`src/rtl/ufu_pkg.sv`:
```
// Shared types and constants for the UART->FIFO->UART packet controller.
package ufu_pkg;

  localparam int LENW = 16;
  localparam bit HDR_MSB_FIRST = 1'b1;

  typedef enum logic [3:0] {
    ST_IDLE  = 4'd0,
    ST_RX_LH = 4'd1,
    ST_RX_LL = 4'd2,
    ST_RX_D  = 4'd3,
    ST_DRAIN = 4'd4,
    ST_TX_H  = 4'd5,
    ST_TX_L  = 4'd6,
    ST_TX_D  = 4'd7,
    ST_DONE  = 4'd8
  } state_t;

  function automatic logic [7:0] hdr_byte(input logic [LENW-1:0] len, input logic first);
    if (first == HDR_MSB_FIRST) return len[15:8];
    return len[7:0];
  endfunction

endpackage

```
`src/rtl/ufu_sync_fifo.sv`:
```
// Single-clock FIFO with AW+1 bit wrapping pointers and a synchronous flush.
module ufu_sync_fifo #(
  parameter int DW = 8,
  parameter int AW = 8
) (
  input  logic          clk_bps,
  input  logic          rst_n,
  input  logic          i_flush,
  input  logic          i_wr_en,
  input  logic [DW-1:0] i_din,
  input  logic          i_rd_en,
  output logic [DW-1:0] o_dout,
  output logic          o_empty,
  output logic          o_full,
  output logic [AW:0]   o_level
);

  logic [DW-1:0] r_mem [0:(1<<AW)-1];
  logic [AW:0]   r_wr_ptr;
  logic [AW:0]   r_rd_ptr;
  logic          w_wr;
  logic          w_rd;

  assign o_empty = (r_wr_ptr == r_rd_ptr);
  assign o_full  = (r_wr_ptr[AW] != r_rd_ptr[AW]) && (r_wr_ptr[AW-1:0] == r_rd_ptr[AW-1:0]);
  assign o_level = r_wr_ptr - r_rd_ptr;
  assign o_dout  = r_mem[r_rd_ptr[AW-1:0]];
  assign w_wr    = i_wr_en && !o_full;
  assign w_rd    = i_rd_en && !o_empty;

  always_ff @(posedge clk_bps or negedge rst_n) begin
    if (!rst_n) begin
      r_wr_ptr <= '0;
      r_rd_ptr <= '0;
    end else if (i_flush) begin
      r_wr_ptr <= '0;
      r_rd_ptr <= '0;
    end else begin
      if (w_wr) r_wr_ptr <= r_wr_ptr + 1'b1;
      if (w_rd) r_rd_ptr <= r_rd_ptr + 1'b1;
    end
  end

  // Storage is not reset; only the pointers define validity.
  always_ff @(posedge clk_bps) begin
    if (w_wr && !i_flush) r_mem[r_wr_ptr[AW-1:0]] <= i_din;
  end

endmodule

```
`src/rtl/ufu_pkt_ctrl.sv`:
```
// Length-prefixed packet receiver that buffers the payload and echoes it to uart_tx.
module ufu_pkt_ctrl
  import ufu_pkg::*;
#(
  parameter int DW      = 8,
  parameter int DEPTH   = 256,
  parameter int AW      = 8,
  parameter int TIMEOUT = 4095
) (
  input  logic          clk_bps,
  input  logic          rst_n,
  input  logic          i_start,
  input  logic          i_hdr_en,
  input  logic          i_inv_en,
  input  logic          i_rx_ok,
  input  logic [DW-1:0] i_rx_data,
  input  logic          i_tx_busy,
  input  logic          i_tx_ok,
  output logic          o_tx_start,
  output logic [DW-1:0] o_tx_data,
  output logic          o_busy,
  output logic          o_done,
  output logic          o_err_len,
  output logic          o_err_tmo,
  output logic [AW:0]   o_level
);

  localparam int TW = $clog2(TIMEOUT + 1);
  localparam logic [LENW:0] DEPTH_W = (LENW + 1)'(DEPTH);

  state_t          r_state, w_state_nxt;
  logic [LENW-1:0] r_len, r_rem, w_len_nxt;
  logic [TW-1:0]   r_tmo;
  logic            r_hdr, r_inv, r_out, r_tx_start, r_err_len, r_err_tmo;
  logic [DW-1:0]   r_tx_data, w_tx_word, w_fifo_dout;
  logic            w_rx_st, w_can_tx, w_issue, w_accept, w_set_len, w_set_tmo;
  logic            w_fifo_wr, w_fifo_rd, w_flush, w_fifo_empty, w_fifo_full;

  assign w_len_nxt = {r_len[15:8], i_rx_data[7:0]};
  assign w_rx_st   = (r_state == ST_RX_LH) || (r_state == ST_RX_LL) ||
                     (r_state == ST_RX_D)  || (r_state == ST_DRAIN);
  assign w_can_tx  = !i_tx_busy && !r_out;

  always_ff @(posedge clk_bps or negedge rst_n) begin
    if (!rst_n) r_state <= ST_IDLE;
    else        r_state <= w_state_nxt;
  end

  always_comb begin
    w_state_nxt = r_state;
    w_issue     = 1'b0;
    w_accept    = 1'b0;
    w_fifo_wr   = 1'b0;
    w_fifo_rd   = 1'b0;
    w_flush     = 1'b0;
    w_set_len   = 1'b0;
    w_set_tmo   = 1'b0;
    w_tx_word   = '0;
    case (r_state)
      ST_IDLE: if (i_start) begin
        w_accept    = 1'b1;
        w_state_nxt = ST_RX_LH;
      end
      ST_RX_LH: if (i_rx_ok) w_state_nxt = ST_RX_LL;
      ST_RX_LL: if (i_rx_ok) begin
        if (w_len_nxt == '0)                 w_state_nxt = r_hdr ? ST_TX_H : ST_DONE;
        else if ({1'b0, w_len_nxt} > DEPTH_W) begin
          w_set_len   = 1'b1;
          w_state_nxt = ST_DRAIN;
        end else                             w_state_nxt = ST_RX_D;
      end
      ST_RX_D: if (i_rx_ok) begin
        w_fifo_wr = 1'b1;
        if (r_rem == 16'd1) w_state_nxt = r_hdr ? ST_TX_H : ST_TX_D;
      end
      ST_DRAIN: if (i_rx_ok && r_rem == 16'd1) w_state_nxt = ST_DONE;
      ST_TX_H: begin
        w_tx_word = DW'(hdr_byte(r_len, 1'b1));
        w_issue   = w_can_tx;
        if (i_tx_ok && r_out) w_state_nxt = ST_TX_L;
      end
      ST_TX_L: begin
        w_tx_word = DW'(hdr_byte(r_len, 1'b0));
        w_issue   = w_can_tx;
        if (i_tx_ok && r_out) w_state_nxt = w_fifo_empty ? ST_DONE : ST_TX_D;
      end
      ST_TX_D: begin
        w_tx_word = r_inv ? ~w_fifo_dout : w_fifo_dout;
        w_issue   = w_can_tx && !w_fifo_empty;
        w_fifo_rd = w_issue;
        if (i_tx_ok && r_out && w_fifo_empty) w_state_nxt = ST_DONE;
      end
      ST_DONE: w_state_nxt = ST_IDLE;
      default: w_state_nxt = ST_IDLE;
    endcase
    // Silence on the line overrides whatever the receive state wanted.
    if (w_rx_st && !i_rx_ok && r_tmo == TW'(TIMEOUT)) begin
      w_state_nxt = ST_DONE;
      w_flush     = 1'b1;
      w_set_tmo   = 1'b1;
      w_fifo_wr   = 1'b0;
    end
  end

  always_ff @(posedge clk_bps or negedge rst_n) begin
    if (!rst_n) begin
      r_len      <= '0;
      r_rem      <= '0;
      r_tmo      <= '0;
      r_hdr      <= 1'b0;
      r_inv      <= 1'b0;
      r_out      <= 1'b0;
      r_tx_start <= 1'b0;
      r_tx_data  <= '0;
      r_err_len  <= 1'b0;
      r_err_tmo  <= 1'b0;
    end else begin
      if (w_accept) begin
        r_hdr     <= i_hdr_en;
        r_inv     <= i_inv_en;
        r_err_len <= 1'b0;
        r_err_tmo <= 1'b0;
      end
      if (w_set_len) r_err_len <= 1'b1;
      if (w_set_tmo) r_err_tmo <= 1'b1;
      if (r_state == ST_RX_LH && i_rx_ok) r_len[15:8] <= i_rx_data[7:0];
      if (r_state == ST_RX_LL && i_rx_ok) begin
        r_len <= w_len_nxt;
        r_rem <= w_len_nxt;
      end else if ((r_state == ST_RX_D || r_state == ST_DRAIN) && i_rx_ok && r_rem != '0) begin
        r_rem <= r_rem - 1'b1;
      end
      if (!w_rx_st || i_rx_ok || w_state_nxt != r_state) r_tmo <= '0;
      else                                                r_tmo <= r_tmo + 1'b1;
      r_tx_start <= w_issue;
      if (w_issue) begin
        r_tx_data <= w_tx_word;
        r_out     <= 1'b1;
      end else if (i_tx_ok) begin
        r_out     <= 1'b0;
      end
    end
  end

  ufu_sync_fifo #(.DW(DW), .AW(AW)) u_fifo (
    .clk_bps (clk_bps),
    .rst_n   (rst_n),
    .i_flush (w_flush),
    .i_wr_en (w_fifo_wr && !w_fifo_full),
    .i_din   (i_rx_data),
    .i_rd_en (w_fifo_rd),
    .o_dout  (w_fifo_dout),
    .o_empty (w_fifo_empty),
    .o_full  (w_fifo_full),
    .o_level (o_level)
  );

  assign o_tx_start = r_tx_start;
  assign o_tx_data  = r_tx_data;
  assign o_busy     = (r_state != ST_IDLE);
  assign o_done     = (r_state == ST_DONE);
  assign o_err_len  = r_err_len;
  assign o_err_tmo  = r_err_tmo;

endmodule

```
`config.mk`:
```
export PLATFORM = asap7
export DESIGN_NAME = ufu_pkt_ctrl
export DESIGN_NICKNAME = d
export VERILOG_FILES = /design/src/rtl/ufu_pkg.sv /design/src/rtl/ufu_sync_fifo.sv /design/src/rtl/ufu_pkt_ctrl.sv
export SDC_FILE = /design/constraint.sdc
export NUM_CORES = 2
export LEC_CHECK = 0
export ABC_AREA = 1
export ABC_CLOCK_PERIOD_IN_PS = 710
export BUFFER_PORTS_ARGS = -buffer_cell BUFx2_ASAP7_75t_R
export CAP_MARGIN = 10
export CORE_MARGIN = 0.75
export CORE_UTILIZATION = 50
export CORNER = TC
export DETAILED_ROUTE_END_ITERATION = 12
export HOLD_SLACK_MARGIN = 15.0
export PLACE_DENSITY = 0.75
export SLEW_MARGIN = 20
export SYNTH_ARGS = -nofsm -noshare
export SYNTH_HDL_FRONTEND = slang
export SYNTH_HIERARCHICAL = 1
export SYNTH_MINIMUM_KEEP_SIZE = 0
export SYNTH_SLANG_ARGS = --single-unit
export TNS_END_PERCENT = 50
```
`constraint.sdc`:
```
# times in ps, capacitances in fF
create_clock -name clk_bps -period 710 [get_ports clk_bps]
set_input_delay 35.5 -clock clk_bps [delete_from_list [all_inputs] [get_ports clk_bps]]
set_output_delay 35.5 -clock clk_bps [all_outputs]
set_load 0.5 [all_outputs]
```
==> out/metrics.cfg <==
[status]
status=completed

[setup_path]
start_kind=flop
cp_common_cell=NOR2x1
crit_start=u_fifo/r_rd_ptr[0]
cp_cell_sequence=BUFx10, XOR2x2, NOR2x1, NAND3x2, NOR2x1, INVx1, AND3x1, OAI21x1, BUFx6f, NOR3x2, BUFx24, BUFx24, AND3x1, NOR2x1
cp_max_fo=84
worst-setup-path-type=reg -> reg
slowest_delay_ps=75
worst-endpoint-arrival_ps=775
end_kind=flop
reg2reg_from=u_fifo/r_rd_ptr[0]
timing.rr.end=u_fifo/r_mem[241][2]
rrSetupSlack_ps=48
endpoint=u_fifo/r_mem[241][2]
cp_slowest_cell=DFFASRHQNx1
r2r_cells=14
critical_path_required_ps=823

[grt]
grt_max_degree=115
grt.overflow.total=0
grt_use_total=0.122
first_global_vias=107000
grt_pass1_wl_um=63100

[floorplanning]
ios=38
die-area_um2=4030
start_util=0.502
die_h_um=63.5
placement_rows=229
chipWidth_um=63.5
coreArea_um2=3830

[power_and_ir_drop]
cellPowerDensity_nw_per_um2=7140
ir_drop_mv=5.30
power_mw=13.9
p_leak_nw=1660

[synth]
async_flop_share=0.0376
ys_top_cells_by_count=2060 x NAND2x1, 2048 x DFFHQNx1, 2048 x NOR2x1
ys_seq_area_frac=0.326
syn_inst=14600
syn_area_per_cell_um2=0.132
yosysMostFrequentCell=NAND2x1
synth_top_area_share=0.311
synth.area.top_cells=DFFHQNx1 31%, NAND3x1 17%, NAND2x1 9.4%, NOR2x1 9.3%, AO21x1 9.3%
ys_ff_latch=2128
synth_area_leader_cell=DFFHQNx1
yosysWarnings=33
synth_flop_cell=DFFHQNx1
ys_types=40
synth_area_um2=1920

[placed_design]
dpl_cell_area_um2=1870
dp.cells=14200
gp_congestion=0.573
hpwl_um=24500
io_buffers=37

[final_layout]
drive_gt1_frac=0.0641
diodes=0
final_cells=14500
area_delta_synth_final_pct=1.20
nFillCells=18200
fin_area_um2=1950
final_nets=13700

[job]
cap_violations=0

[cts]
h-tree-depth=3
cts_root_buf=BUFx16f
cts_tree=built
cts.sinks=2128
cts_buffers=119
clk_pin_slew_ps=17
cts.path.max_buffers=4
clock_latency_ps=130

[sta]
setup_viol=0
min_period_ps=662
slew_headroom=0.0439
tightest_slew_ps=306
clock_skew_ps=17.7
fmax_mhz=1510
hold_violations=0
finalSetupTns_ps=0
slew_violations=0
fin_crit_sh=0.933
rsz0062_at_grt=false

[drt]
wirelength_um=42300
viasPerCell=8.63
ant_nets=0
dr.pass1.iters=6
drcViolationCount=0
routedWlPerCell_um=2.92
drt_iter0_drc=2747
vias=125000

[min_path]
hp-class=in -> async

-- how the worst min path moves through the flow --
stage | endpoint | slack [ps] | depth (start not counted)
after floorplan | o_err_len | 14 | 0
after global placement | o_tx_data[2] | 56 | 1
after detailed placement | o_tx_data[2] | 57 | 1
after CTS | r_tmo[6] | 16 | 8
after global routing | u_fifo/r_mem[176][7] | 29 | 6
final | r_tmo[6] | 40 | 8
-- what timing repair did --
action	in CTS	in global routing
setup endpoints to repair	0	1
setup buffers	0	0
hold endpoints to repair	452	0
hold buffers	80	0
-- final cells by class --
type / instances / area, µm² / area share
Tap cell: 689 / 20.1 / 0.0103
Clock inverter: 33 / 3.59 / 0.00184
Tie cell: 80 / 3.50 / 0.00180
Clock buffer: 185 / 64.3 / 0.0330
Timing Repair Buffer: 531 / 67.4 / 0.0347
Sequential cell: 2128 / 628 / 0.322
Multi-Input combinational cell: 10600 / 1150 / 0.591
Inverter: 191 / 8.69 / 0.00447
-- power by group --
group | switching (mW) | internal (mW)
Combinational | 4.72 | 2.08
Sequential | 0.0860 | 3.63
Clock | 1.33 | 2.03
Total | 6.14 | 7.74
-- layer usage --
layer / up-vias / GRT usage / routed length [µm]
M1: 46600 / - / -
M3: 6947 / 0.258 / 21200
M7: - / 0 / 0
M4: 390 / 0.0217 / 4690
M2: 70900 / 0.300 / 15800
M6: 0 / 0 / 8
M5: 6 / 0.0114 / 564
-- cell usage in the layout (no fill, tap or decap), types with 107 or more instances in the layout --
cell      netlist  final
BUFx6f         36    148
INVx1         184    180
BUFx24          0    141
DFFHQNx1     2048   2048
BUFx3         352    188
BUFx2         978    120
NAND2x1      2060   2060
NAND3x1      1991   1991
AO21x1       2036   2036
AOI21x1       807    807
OAI21x1      1406   1406
NOR2x1       2048   2048
AND3x1        107    107
-- critical path: cells and delay by family (launching register included) --
family | cells | cell delay [ps]
flip-flops | 1 | 75
AO/OA/AOI/OAI | 1 | 55
AND/OR/NAND/NOR | 7 | 191
buffers and inverters | 5 | 183
XOR/XNOR | 1 | 56
-- through the flow --
step	hold WS (ps)	setup WS, ps	utilization
CTS	15.7	11.8	0.506
finish	40.1	47.7	0.508
floorplan	14.3	249	-
detailed placement	57.2	113	0.487
global route	29.3	27.9	0.508
global placement	56.5	109	0.487
-- registers in the layout (all words and copies together) (netlist names) --
name             count
u_fifo/r_mem      2048
r_len               16
r_rem               16
r_tmo               12
u_fifo/r_rd_ptr      9
u_fifo/r_wr_ptr      9
o_tx_data            8
r_state              4
o_err_len            1
o_err_tmo            1
o_tx_start           1
r_hdr                1
r_inv                1
r_out                1
-- cell families (layout without fill, tap and decap cells) --
family | count (synthesis) | count (layout) | share of synthesized area
other | 2 | 80 | 0.0000455
AOI/OAI and AO/OA | 4289 | 4289 | 0.229
xor gates and xnor gates | 35 | 35 | 0.00292
adders and majority gates | 2 | 2 | 0.000212
and+or+nand+nor | 6308 | 6308 | 0.366
buffers and inverters | 1794 | 940 | 0.0751
DFF | 2128 | 2128 | 0.326
Note: power is estimated with default switching activity, not from simulation.
